## src/rtl/ring_meas_ctrl.sv

```systemverilog
// Gated ring oscillator sequencer and frequency meter: enables the ring, waits a settle time, counts synchronized rising edges over a window.
// Optional RING_WDOG_EN adds an o_stall flag for a dead or silent ring.
`timescale 1ns/100ps
module ring_meas_ctrl #(
  parameter int SETTLE_CYC = 8,
  parameter int WIN_W      = 16,
  parameter int CNT_W      = 16
) (
  input  logic             i_clk,
  input  logic             i_rst_n,
  input  logic             i_start,
  input  logic [WIN_W-1:0] i_win_cycles,
  input  logic             i_ring_out,
  output logic             o_ring_en,
  output logic             o_busy,
  output logic             o_done,
  output logic [CNT_W-1:0] o_edge_count,
  output logic             o_sat
`ifdef RING_WDOG_EN
  ,
  output logic             o_stall
`endif
);

  localparam int SET_W = (SETTLE_CYC < 2) ? 1 : $clog2(SETTLE_CYC);
  localparam logic [SET_W-1:0] SETTLE_LAST = SET_W'(SETTLE_CYC - 1);
  localparam logic [CNT_W-1:0] CNT_MAX = '1;

  typedef enum logic [1:0] {
    S_IDLE,
    S_SETTLE,
    S_MEAS,
    S_DONE
  } state_t;

  state_t r_state;
  state_t w_nextState;

  logic             r_ringEn;
  logic             r_sync1;
  logic             r_sync2;
  logic             r_sync3;
  logic [WIN_W-1:0] r_win;
  logic [WIN_W-1:0] r_winCtr;
  logic [SET_W-1:0] r_settleCtr;
  logic [CNT_W-1:0] r_cnt;
  logic             r_satInt;
  logic [CNT_W-1:0] r_edgeCount;
  logic             r_sat;

  logic             w_accept;
  logic             w_zeroWin;
  logic             w_settleEnd;
  logic             w_measEnd;
  logic             w_rise;
  logic [CNT_W-1:0] w_cntNext;
  logic             w_satNext;

`ifdef RING_WDOG_EN
  logic             r_stall;
  logic             r_settleAct;
`endif

  assign w_rise    = r_sync2 & ~r_sync3;
  assign w_cntNext = (w_rise && (r_cnt != CNT_MAX)) ? r_cnt + CNT_W'(1) : r_cnt;
  assign w_satNext = r_satInt | (w_rise && (r_cnt == CNT_MAX));

  always_ff @(posedge i_clk or negedge i_rst_n) begin
    if (!i_rst_n) begin
      r_state <= S_IDLE;
    end else begin
      r_state <= w_nextState;
    end
  end

  always_comb begin
    w_nextState = r_state;
    w_accept    = 1'b0;
    w_zeroWin   = 1'b0;
    w_settleEnd = 1'b0;
    w_measEnd   = 1'b0;
    case (r_state)
      S_IDLE: begin
        if (i_start) begin
          w_accept = 1'b1;
          if (i_win_cycles == '0) begin
            w_zeroWin   = 1'b1;
            w_nextState = S_DONE;
          end else begin
            w_nextState = S_SETTLE;
          end
        end
      end
      S_SETTLE: begin
        if (r_settleCtr == SETTLE_LAST) begin
          w_settleEnd = 1'b1;
          w_nextState = S_MEAS;
        end
      end
      S_MEAS: begin
        if (r_winCtr == (r_win - WIN_W'(1))) begin
          w_measEnd   = 1'b1;
          w_nextState = S_DONE;
        end
      end
      S_DONE: begin
        w_nextState = S_IDLE;
      end
      default: begin
        w_nextState = S_IDLE;
      end
    endcase
  end

  // Synchronizer is flushed while the ring is gated off so no stale level leaks into the next window.
  always_ff @(posedge i_clk or negedge i_rst_n) begin
    if (!i_rst_n) begin
      r_sync1 <= 1'b0;
      r_sync2 <= 1'b0;
      r_sync3 <= 1'b0;
    end else if (!r_ringEn) begin
      r_sync1 <= 1'b0;
      r_sync2 <= 1'b0;
      r_sync3 <= 1'b0;
    end else begin
      r_sync1 <= i_ring_out;
      r_sync2 <= r_sync1;
      r_sync3 <= r_sync2;
    end
  end

  always_ff @(posedge i_clk or negedge i_rst_n) begin
    if (!i_rst_n) begin
      r_ringEn    <= 1'b0;
      r_win       <= '0;
      r_winCtr    <= '0;
      r_settleCtr <= '0;
      r_cnt       <= '0;
      r_satInt    <= 1'b0;
      r_edgeCount <= '0;
      r_sat       <= 1'b0;
    end else begin
      if (w_accept) begin
        r_win       <= i_win_cycles;
        r_settleCtr <= '0;
        if (w_zeroWin) begin
          r_edgeCount <= '0;
          r_sat       <= 1'b0;
        end else begin
          r_ringEn <= 1'b1;
        end
      end
      if (r_state == S_SETTLE) begin
        r_settleCtr <= r_settleCtr + SET_W'(1);
        if (w_settleEnd) begin
          r_winCtr <= '0;
          r_cnt    <= '0;
          r_satInt <= 1'b0;
        end
      end
      // The final window cycle's rise is folded straight into the reported count.
      if (r_state == S_MEAS) begin
        r_cnt    <= w_cntNext;
        r_satInt <= w_satNext;
        r_winCtr <= r_winCtr + WIN_W'(1);
        if (w_measEnd) begin
          r_ringEn    <= 1'b0;
          r_edgeCount <= w_cntNext;
          r_sat       <= w_satNext;
        end
      end
    end
  end

`ifdef RING_WDOG_EN
  always_ff @(posedge i_clk or negedge i_rst_n) begin
    if (!i_rst_n) begin
      r_stall     <= 1'b0;
      r_settleAct <= 1'b0;
    end else begin
      if (w_accept) begin
        r_stall     <= 1'b0;
        r_settleAct <= 1'b0;
      end
      if ((r_state == S_SETTLE) && (r_sync2 ^ r_sync3)) begin
        r_settleAct <= 1'b1;
      end
      if (w_measEnd) begin
        r_stall <= (w_cntNext == '0) || !r_settleAct;
      end
    end
  end

  assign o_stall = r_stall;
`endif

  assign o_ring_en    = r_ringEn;
  assign o_busy       = (r_state != S_IDLE);
  assign o_done       = (r_state == S_DONE);
  assign o_edge_count = r_edgeCount;
  assign o_sat        = r_sat;

endmodule

```

## config.mk

```make
export PLATFORM = asap7
export DESIGN_NAME = ring_meas_ctrl
export DESIGN_NICKNAME = d
export VERILOG_FILES = /design/src/rtl/ring_meas_ctrl.sv
export SDC_FILE = /design/constraint.sdc
export NUM_CORES = 1
export LEC_CHECK = 0
export ABC_AREA = 1
export BUFFER_PORTS_ARGS = -buffer_cell BUFx2_ASAP7_75t_R
export CELL_PAD_IN_SITES_DETAIL_PLACEMENT = 0
export CELL_PAD_IN_SITES_GLOBAL_PLACEMENT = 1
export CORE_ASPECT_RATIO = 1.4
export CORE_UTILIZATION = 53
export CORNER = TC
export DETAILED_ROUTE_END_ITERATION = 10
export PLACE_DENSITY = 0.84
export SYNTH_ARGS = -nofsm -noshare
export SYNTH_HDL_FRONTEND = slang
export SYNTH_SLANG_ARGS = --single-unit
```

## constraint.sdc

```tcl
# times in ps, capacitances in fF
create_clock -name i_clk -period 1170 [get_ports i_clk]
set_clock_uncertainty 20 [all_clocks]
set_input_delay 292.5 -clock i_clk [delete_from_list [all_inputs] [get_ports i_clk]]
set_output_delay 292.5 -clock i_clk [all_outputs]
set_load 2 [all_outputs]
```

# Word level (Yosys, flattened, before mapping)
# Cells that the tools add are included.
totals:
  regBits: 75
  in_bits: 20
  wordCells: 78
classes:
  add_sub_neg: 4
  n_eq_ne: 10
  mux: 39
  bitwise: 3
  reduce_logical: 10
op_table:
  columns: ["operator", "count"]
  rows:
  - ["$mux 16", 9]
  - ["$add 16x1->16 const B", 2]
  - ["$mux 1", 23]
  - ["$eq 16x16->1", 1]
  - ["$eq 16x16->1 const B", 1]
  - ["$logic_not 16->1", 1]
  - ["$ne 16x16->1 const B", 1]
  - ["$sub 16x1->16 const B", 1]
  - ["$mux 2", 4]
  - ["$pmux 2 s4", 1]
  - ["$reduce_bool 2->1", 4]
  - ["$mux 3", 2]
  - ["$ne 2x2->1 const B", 3]
  - ["$eq 2x2->1 const B", 2]
  - ["$add 3x1->3 const B", 1]
  - ["$eq 3x3->1 const B", 1]
  - ["$reduce_and 3->1", 1]
  - ["$eq 2x1->1 const B", 1]
  - ["$logic_and 1x1->1", 2]
  - ["$logic_not 2->1", 1]
  - ["$reduce_and 2->1", 1]
  - ["$and 1x1->1", 1]
  - ["$not 1->1", 1]
  - ["$or 1x1->1", 1]

# Longest topological paths before layout
# Gate-level depths: netlist of the first run.
logic_depth:
  ltp_word: 8
  ltp_mapped: 14
  mapped_depth_nobuf: 12

# Least setup slack after synthesis of the first run
# No wires, ideal clock.
synth_timing:
  kind: "input to register"
  from: "input i_start"
  to: "register r_edgeCount[10], in the netlist o_edge_count[10]"
  t_arrival_ps: 458.6
  required_ps: 1125.8
  setup_slack_ps: 667.2
  cell_stages: 6
  n_path_buf: 1
  cell_sequence: "INVx1 > NOR2x1 > NAND2x1 > BUFx2 > NAND2x1 > OAI21x1"
synth_between:
  elab_chain_len: 6
  word_cells_on_any_way: 8
synth_rtl:
  columns: ["item", "line", "text"]
  rows:
  - ["start, declared", "11", "input logic i_start,"]
  - ["$mux 1", "84", "if (i_start) begin"]
  - ["$mux 1", "82", "case (r_state)"]
  - ["$mux 16", "146", "if (w_zeroWin) begin"]
  - ["$mux 16 *", "143", "if (w_accept) begin"]
  - ["$mux 16", "166", "if (w_measEnd) begin"]
  - ["$mux 16 *", "162", "if (r_state == S_MEAS) begin"]
  - ["end signal, assigned", "168", "r_edgeCount <= w_cntNext;"]
  - ["end, declared", "48", "logic [CNT_W-1:0] r_edgeCount;"]
# Every way passes the cells marked *; elsewhere a longest branch is shown, timed or not.
# A chain may end at the register's enable or synchronous reset.

# Worst setup path after layout of the first run
layout_timing:
  from: "register r_state[0]"
  to: "output o_busy"
layout_between:
  elab_chain_len: 1
layout_rtl:
  columns: ["item", "line", "text"]
  rows:
  - ["start, declared", "36", "state_t r_state;"]
  - ["start signal, assigned", "72", "r_state <= w_nextState;"]
  - ["$reduce_bool 2->1", "198", "assign o_busy = (r_state != S_IDLE);"]
  - ["end, declared", "15", "output logic o_busy,"]
# No other way between the ends.

==> impl_metrics.tcl, run 1 <==
set metrics [dict create \
    hold_viol 0 \
    yosysWarnings 1 \
    nNetsFinal 664 \
    drc 0 \
    num_vias 4560 \
    grt_max_degree 76 \
    area_growth_pct 12.5 \
    routed_wl_um 1170 \
    drt_iter0_drc 84 \
    ir_worst_vdd_uv 892 \
    root_buffer "BUFx4" \
    n_antenna_cell 0 \
    place_congestion 0.561 \
    clkTransAtPathRegs_ps 24 \
    seqCellArea_um2 28.4 \
    dpl-instance-area_um2 80.9 \
    cp_data_required_time_ps 858 \
    cts.repair.resized 0 \
    power_w 0.000302 \
    start_util_pct 54.1 \
    preCtsSetupSlack_ps 553 \
    status "finished, final reports clean" \
    finalCritPeriodShare_pct 48.8 \
    p_leak_nw 55.2 \
    wl_per_cell_um 1.55 \
    synthesis.area_um2 73.6 \
    synth_cell_type_count 34 \
    core_um2 136 \
    ys.flop_type "DFFASRHQNx1" \
    rsz0062_at_grt "false" \
    die-area_um2 191 \
    dp_hpwl_um 914 \
    startpoint_type "register" \
    clk_latency_ps 64 \
    h-tree-depth 3 \
    finalSetupTns_ps 0 \
    path_cells "NAND2x1 > BUFx2" \
    grt_usage_pct 8.26 \
    period_minus_slack_ps 571 \
    rows 51 \
    crit_path_max_incr_delay_ps 115 \
    viasPerCell 6.08 \
    drtPass1Iterations 3 \
    fin_util_pct 60.8 \
    cap_viol_max_count 0 \
    hp-class "reg2reg" \
    cts_max_path_buffers 2 \
    die_w_um 12.0 \
    grt-ovfl-total 0 \
    postSynthAreaPerCell_um2 0.137 \
    cts_sinks 75 \
    cp.arrival_ps 259 \
    layout-drive-gt1-share_pct 18.4 \
    ys_ff_latch 75 \
    setup_viol 0 \
    cpMaxStageDelayCell "DFFASRHQNx1" \
    fillers 768 \
    design_area_um2 82.7 \
    async_flop_share_pct 100 \
    io_pins 40 \
    p_per_area_mw_per_mm2 3650 \
    numCtsBuffers 9 \
    post-cts-setup-buffers 0 \
    path_max_fanout 17 \
    grt_pass1_wl_um 2030 \
    cts_tree "built" \
    path_class "reg2out" \
    final_common_cell "INVx1" \
    multi_input_area_um2 39.2 \
    final.setup.worst_slack_ps 599 \
    ys_seq_area_share_pct 38.7 \
    syn_inst 537 \
    tightest_slew_ps 229 \
    max_freq_mhz 1750 \
    timing.slew.headroom_pct 28.3 \
    cts_hold_buf 0 \
    port_buffers 39 \
    report.final.slew_viol_count 0 \
    crit_path_end_kind "output pin" \
    ant_nets 0 \
    first_global_vias 4558 \
    mostFrequentLayoutCells "INVx1, DFFASRHQNx1, TIEHIx1, NOR2x1, NAND2x1" \
    die_y_um 15.9 \
]
-- routing by layer --
layer | wire length [µm] | up-vias | GRT usage [%]
M3 | 667 | 132 | 19.1
M2 | 408 | 2532 | 16.3
M6 | 0 | 0 | 0
M7 | 0 | - | 0
M5 | 20 | 0 | 2.11
M1 | - | 1876 | -
M4 | 69 | 20 | 2.31
-- worst paths after layout --
check / endpoint / cells past startpoint / from / slack, ps
worst max-delay path: o_busy / 2 / r_state[0] / 599
worst min-delay path: r_sync2 / 1 / r_sync1 / 29
worst max register to register: r_winCtr[2] / 8 / r_state[0] / 682
worst min register to register: r_sync2 / 1 / r_sync1 / 29
max in group asynchronous: r_winCtr[5] / 2 / i_rst_n / 816
min in group asynchronous: r_sync3 / 2 / i_rst_n / 261
-- Yosys cell counts, types with 2 or more instances --
| master | n | share of area, % |
|---|---|---|
| INVx1 | 86 | 5.1 |
| DFFASRHQNx1 | 75 | 39 |
| NOR2x1 | 64 | 7.6 |
| NAND2x1 | 60 | 7.1 |
| OAI21x1 | 35 | 5.6 |
| AO21x1 | 28 | 3.3 |
| NAND3x1 | 27 | 5.9 |
| XOR2x2 | 22 | 4.8 |
| AOI21x1 | 20 | 3.2 |
| AO32x1 | 18 | 2.9 |
| AND2x2 | 14 | 1.7 |
| BUFx2 | 14 | 1.4 |
| AND3x1 | 9 | 1.1 |
| NOR3x1 | 7 | 1.5 |
| OR4x1 | 7 | 0.97 |
| XNOR2x2 | 7 | 1.5 |
| AO22x1 | 6 | 1.1 |
| NAND2x2 | 5 | 0.99 |
| OR3x1 | 5 | 0.59 |
| NOR2x2 | 4 | 0.79 |
| OA21x2 | 4 | 0.56 |
| AND4x1 | 3 | 0.42 |
| AOI211x1 | 3 | 0.71 |
| BUFx12f | 2 | 0.71 |
| INVx2 | 2 | 0.16 |
| OR2x2 | 2 | 0.24 |
-- metrics by stage --
stage          cells  hold slack, ps
2_1_floorplan    611            29.4
3_3_place_gp     735            29.8
3_5_place_dp     735            30.5
4_1_cts          750            29.6
5_1_grt          750            30.5
6_report         750            29.2
-- worst max-delay path, delay by kind of cell (launching register included) --
family	cells	cell delay, ps
flops	1	115
buf+inv	1	32
simple gates	1	47
-- logic make-up (layout without fill, tap and decap cells) --
family / count (synthesis) / after routing / share of synthesized area (%)
and+or+nand+nor: 207 / 207 / 28.9
AOI/OAI and AO/OA: 117 / 117 / 18.1
buffers and inverters: 108 / 145 / 8.01
DFF: 75 / 75 / 38.7
xor gates and xnor gates: 29 / 29 / 6.32
other: 1 / 75 / 0.0595
-- report_power, final --
part	internal, W	switching, W	leakage [nW]	total, W
clock network	0.0000276	0.0000265	2.40	0.0000541
logic	0.0000616	0.0000868	40.3	0.000148
registers	0.0000782	0.0000217	12.6	0.0000999
total	0.000167	0.000135	55.2	0.000302
-- registers in the layout, indices dropped and copies added (netlist names) --
| register | count |
|---|---|
| r_sync1 | 1 |
| o_sat | 1 |
| r_win | 16 |
| r_satInt | 1 |
| r_settleCtr | 3 |
| o_ring_en | 1 |
| r_sync3 | 1 |
| r_cnt | 16 |
| r_winCtr | 16 |
| r_sync2 | 1 |
| r_state | 2 |
| o_edge_count | 16 |
-- cell type report --
type,instances,area share (%)
clock buffer,13,2.03
inverter,88,4.69
tie,75,3.97
timing repair buffer,42,3.75
tap,102,3.60
multi-input combinational,353,47.4
clock inverter,2,0.229
sequential,75,34.4
Power figures use the tool's default switching activity.
==> inputs of run 2 (changes only) <==
Settings changed: CORE_UTILIZATION 53 to 45, PLACE_DENSITY 0.84 to 0.76.
Clock period 1170 ps to 510 ps, I/O delays scaled along.
==> run 2 against run 1 <==
Sequential share of layout area decreased by 0.073 points. Die area increased by 15%. Worst setup slack got worse by 530 ps. Critical path depth increased by 8. Hold slack improved by 0.80 ps. Core utilization decreased by 8.8 points. Register-to-register slack got worse by 610 ps. Sequential cell count unchanged. Clock power increased by 100%. Count of clock-buffer cells in the layout decreased by 2. Power increased by 130%. Largest cell class unchanged. Largest power group unchanged.
==> impl_metrics.tcl, run 2 (synthesized netlist as in run 1, its figures left out) <==
set metrics [dict create \
    p_leak_nw 55.1 \
    route.m3.wl_um 704 \
    path_buf_inv 0 \
    clkPwrFrac_pct 16.0 \
    report.final.slew_viol_count 0 \
    n_antenna_cell 0 \
    num_vias 4657 \
    layout-drive-gt1-share_pct 18.6 \
    numCtsBuffers 9 \
    drc 0 \
    m2Wirelength_um 473 \
    r2r_end "o_edge_count[11]" \
    path_cells "NAND2x2 > NOR2x2 > NAND2x2 > XOR2x2 > NAND3x1 > NOR2x1 > NAND3x1 > NOR2x2 > NAND3x1 > OAI21x1" \
    r2r_start "r_win[0]" \
    period_minus_slack_ps 438 \
    die-area_um2 219 \
    clkTransAtPathRegs_ps 25 \
    final_common_cell "INVx1" \
    ant_nets 0 \
    path_depth 10 \
    timing.slew.headroom_pct 46.6 \
    clk_latency_ps 64 \
    wl_m4_um 62 \
    area_growth_pct 12.7 \
    crit_path_start "r_win[0]" \
    design_area_um2 82.9 \
    tightest_slew_ps 171 \
    mostFrequentLayoutCells "INVx1, DFFASRHQNx1, TIEHIx1, NOR2x1, NAND2x1" \
    root_buffer "BUFx4" \
    ir_worst_vdd_uv 2540 \
    switching_share_pct 45.9 \
    routed_wl_um 1260 \
    power.combinational.fraction_pct 50.9 \
    cpMaxStageDelayCell "DFFASRHQNx1" \
    nNetsFinal 666 \
    die_y_um 17.1 \
    min_from "r_sync1" \
    hp-class "reg2reg" \
    worstHoldEndpoint "r_sync2" \
    crit_path_max_incr_delay_ps 87 \
    cts_tree "built" \
    r2r_cells 10 \
    cts.repair.resized 0 \
    drt_iter0_drc 47 \
    die_w_um 12.8 \
    cts_max_path_buffers 2 \
    first_global_vias 4632 \
    startpoint_type "register" \
    cp.arrival_ps 474 \
    switchingPower_w 0.000314 \
    rows 55 \
    multi_input_area_um2 39.2 \
    status "finished, final reports clean" \
    cts_hold_buf 0 \
    path_max_fanout 17 \
    max_freq_mhz 2280 \
    setup_viol 0 \
    finalCritPeriodShare_pct 85.9 \
    crit_path_end_kind "register" \
    core_um2 160 \
    grt_usage_pct 7.34 \
    power_frac_seq_pct 33.1 \
    crit_top_cell "NAND3x1" \
    p_int_w 0.000370 \
    grt_max_degree 41 \
    drtPass1Iterations 4 \
    io_pins 40 \
    grt_pass1_wl_um 2130 \
    dpl-instance-area_um2 81.3 \
    dp_hpwl_um 971 \
    cts_sinks 75 \
    grt-ovfl-total 0 \
    fillers 870 \
    wl_per_cell_um 1.66 \
    rsz0062_at_grt "false" \
    viasPerCell 6.13 \
    r2r_slack_ps 72 \
    p_per_area_mw_per_mm2 8250 \
    place_congestion 0.516 \
    cap_viol_max_count 0 \
    start_util_pct 46.1 \
    cp_top_family "simple AND/OR/NAND/NOR gates" \
    h-tree-depth 3 \
    hold_viol 0 \
    finalSetupTns_ps 0 \
    post-cts-setup-buffers 0 \
    min_delay_path_depth 1 \
    port_buffers 39 \
    power_w 0.000684 \
    cp_data_required_time_ps 546 \
    path_class "reg2reg" \
    seqCellArea_um2 28.4 \
]
-- run 2: how the worst max path moves through the flow --
stage | to | slack [ps]
2_1_floorplan | o_edge_count[10] | 108
5_1_grt | o_edge_count[13] | 51
3_5_place_dp | o_edge_count[13] | 78
3_3_place_gp | o_edge_count[13] | 82
4_1_cts | o_edge_count[13] | 69
6_report | o_edge_count[11] | 72
-- run 2: stage by stage --
stage / hold WS (ps) / utilization, % / setup slack (ps) / std cells
2_1_floorplan: 29.4 / - / 108 / 611
3_3_place_gp: 30.4 / 51.0 / 81.7 / 745
3_5_place_dp: 30.8 / 51.0 / 78.0 / 745
4_1_cts: 30.1 / 52.0 / 68.8 / 760
5_1_grt: 32.3 / 52.0 / 51.3 / 760
6_report: 30.0 / 52.0 / 71.9 / 760
-- run 2: area by class of cell --
class                           instances  area share [%]
Clock buffer                           11            1.53
Clock inverter                          4           0.369
Inverter                               88            4.68
Multi-Input combinational cell        353            47.3
Sequential cell                        75            34.3
Tap cell                              110            3.87
Tie cell                               75            3.96
Timing Repair Buffer                   44            4.03
-- run 2: metal layers --
| metal | vias to the layer above | GRT usage (%) | part of all wire [%] |
|---|---|---|---|
| M7 | - | 0 | 0 |
| M1 | 1880 | - | - |
| M5 | 0 | 1.62 | 1.6 |
| M3 | 137 | 16.7 | 56 |
| M4 | 21 | 1.92 | 4.9 |
| M2 | 2619 | 15.1 | 38 |
| M6 | 0 | 0 | 0 |
-- run 2: power by group through the flow --
stage / combinational, W / clock (W) / sequential (W)
after CTS: 0.000351 / 0.000111 / 0.000227
final: 0.000348 / 0.000109 / 0.000226
after global routing: 0.000368 / 0.000116 / 0.000229
after detailed placement: 0.000351 / 0 / 0.000231
after floorplan: 0.000336 / 0 / 0.000215
after global placement: 0.000347 / 0 / 0.000230
==> inputs of run 3 (changes only) <==
Settings changed: CELL_PAD_IN_SITES_DETAIL_PLACEMENT 0 to default, CELL_PAD_IN_SITES_GLOBAL_PLACEMENT 1 to default, CORE_UTILIZATION 45 to 55, PLACE_DENSITY 0.76 to 0.75.
==> run 3 against run 2 <==
Hold slack improved by 0.97 ps. Critical path depth unchanged. Combinational power about the same. Largest power group unchanged.
==> impl_metrics.tcl, run 3 (synthesized netlist as in run 1, its figures left out) <==
set metrics [dict create \
    rsz0062_at_grt "false" \
    report.final.slew_viol_count 0 \
    routed_wl_um 1210 \
    io_pins 40 \
    root_buffer "BUFx4" \
    h-tree-depth 3 \
    setup_viol 0 \
    place_congestion 0.555 \
    dpl-instance-area_um2 80.9 \
    design_area_um2 82.8 \
    multi_input_area_um2 39.2 \
    hold_slack_ps 31.0 \
    r2r_cells 10 \
    grt_pass1_wl_um 2020 \
    r2r_slack_ps 77 \
    cts_tree "built" \
    max_freq_mhz 2310 \
    finalCritPeriodShare_pct 85.0 \
    die_w_um 11.8 \
    wl_per_cell_um 1.61 \
    clkTransAtPathRegs_ps 23 \
    dp_hpwl_um 922 \
    crit_path_end_kind "register" \
    fin_util_pct 63.1 \
    crit_path_start "r_win[1]" \
    finalSetupTns_ps 0 \
    rows 50 \
    start_util_pct 56.1 \
    r2r_start "r_win[1]" \
    area_growth_pct 12.6 \
    clk_latency_ps 64 \
    path_max_fanout 17 \
    nNetsFinal 665 \
    drt_iter0_drc 84 \
    die-area_um2 185 \
    cp_data_required_time_ps 546 \
    path_class "reg2reg" \
    core_um2 131 \
    p_leak_nw 55.4 \
    cts_hold_buf 0 \
    port_buffers 39 \
    drc 0 \
    cts.repair.resized 0 \
    mostFrequentLayoutCells "INVx1, DFFASRHQNx1, TIEHIx1, NOR2x1, NAND2x1" \
    viasPerCell 6.25 \
    period_minus_slack_ps 433 \
    hp-class "reg2reg" \
    hold_viol 0 \
    ant_nets 0 \
    status "finished, final reports clean" \
    startpoint_type "register" \
    first_global_vias 4473 \
    numCtsBuffers 9 \
    final_common_cell "INVx1" \
    drtPass1Iterations 4 \
    r2r_end "o_edge_count[0]" \
    min_delay_path_depth 1 \
    seqCellArea_um2 28.4 \
    cp-endpoint "o_edge_count[0]" \
    cts_max_path_buffers 2 \
    grt-ovfl-total 0 \
    tightest_slew_ps 237 \
    die_y_um 15.7 \
    layout-drive-gt1-share_pct 18.6 \
    num_vias 4686 \
    cp.arrival_ps 469 \
    ir_worst_vdd_uv 2540 \
    p_per_area_mw_per_mm2 8460 \
    grt_max_degree 76 \
    timing.slew.headroom_pct 26.1 \
    fillers 724 \
    grt_usage_pct 8.40 \
    cts_sinks 75 \
    cap_viol_max_count 0 \
    n_antenna_cell 0 \
    post-cts-setup-buffers 0 \
]
[run 3: cell count changes in the layout (fill, tap and decap cells not counted)]
cell,delta
INVx3,-2
BUFx2,+1
BUFx10,+3
BUFx6f,-1
BUFx8,-1
[run 3: layer usage]
layer / vias to the layer above / part of all wire (%) / wire [µm] / GRT usage [%]
M7: - / 0 / 0 / 0
M6: 0 / 0 / 0 / 0
M5: 2 / 1.8 / 22 / 2.24
M4: 20 / 7.0 / 84 / 2.35
M3: 178 / 57 / 691 / 19.5
M2: 2607 / 34 / 407 / 16.3
M1: 1879 / - / - / -
[run 3: how the worst min path moves through the flow]
| stage | slack, ps | start | endpoint |
|---|---|---|---|
| global route | 35 | r_sync1 | r_sync2 |
| CTS | 32 | r_sync1 | r_sync2 |
| detailed placement | 33 | r_sync1 | r_sync2 |
| global placement | 31 | r_sync1 | r_sync2 |
| floorplan | 29 | r_sync1 | r_sync2 |
| finish | 31 | r_sync1 | r_sync2 |
[run 3: worst max-delay path: stages, from the launching register on]
cell and delay [ps]:
DFFASRHQNx1 88, NAND2x2 37, NOR2x2 40, NAND2x2 32, XOR2x2 36, NAND3x1 15, NOR2x1 15, NAND3x1 27
NOR2x2 57, NAND3x1 37, OAI21x1 16
[run 3: per-stage QoR]
stage / std cells / setup WS [ps] / total power, W
2_1_floorplan: 611 / 108 / 0.000550
3_3_place_gp: 734 / 87.8 / 0.000574
3_5_place_dp: 734 / 82.7 / 0.000579
4_1_cts: 750 / 76.1 / 0.000704
5_1_grt: 750 / 59.4 / 0.000727
6_report: 750 / 76.6 / 0.000701
[run 3: area by class of cell]
cell class	instances	area share, %
Clock inverter	2	0.194
Multi-Input combinational cell	353	47.3
Clock buffer	14	2.15
Tie cell	75	3.96
Inverter	88	4.68
Tap cell	100	3.52
Sequential cell	75	34.3
Timing Repair Buffer	43	3.85
[run 3: power by group]
group / switching, W / internal, W
clock network: 0.0000606 / 0.0000663
logic: 0.000204 / 0.000143
registers: 0.0000477 / 0.000179
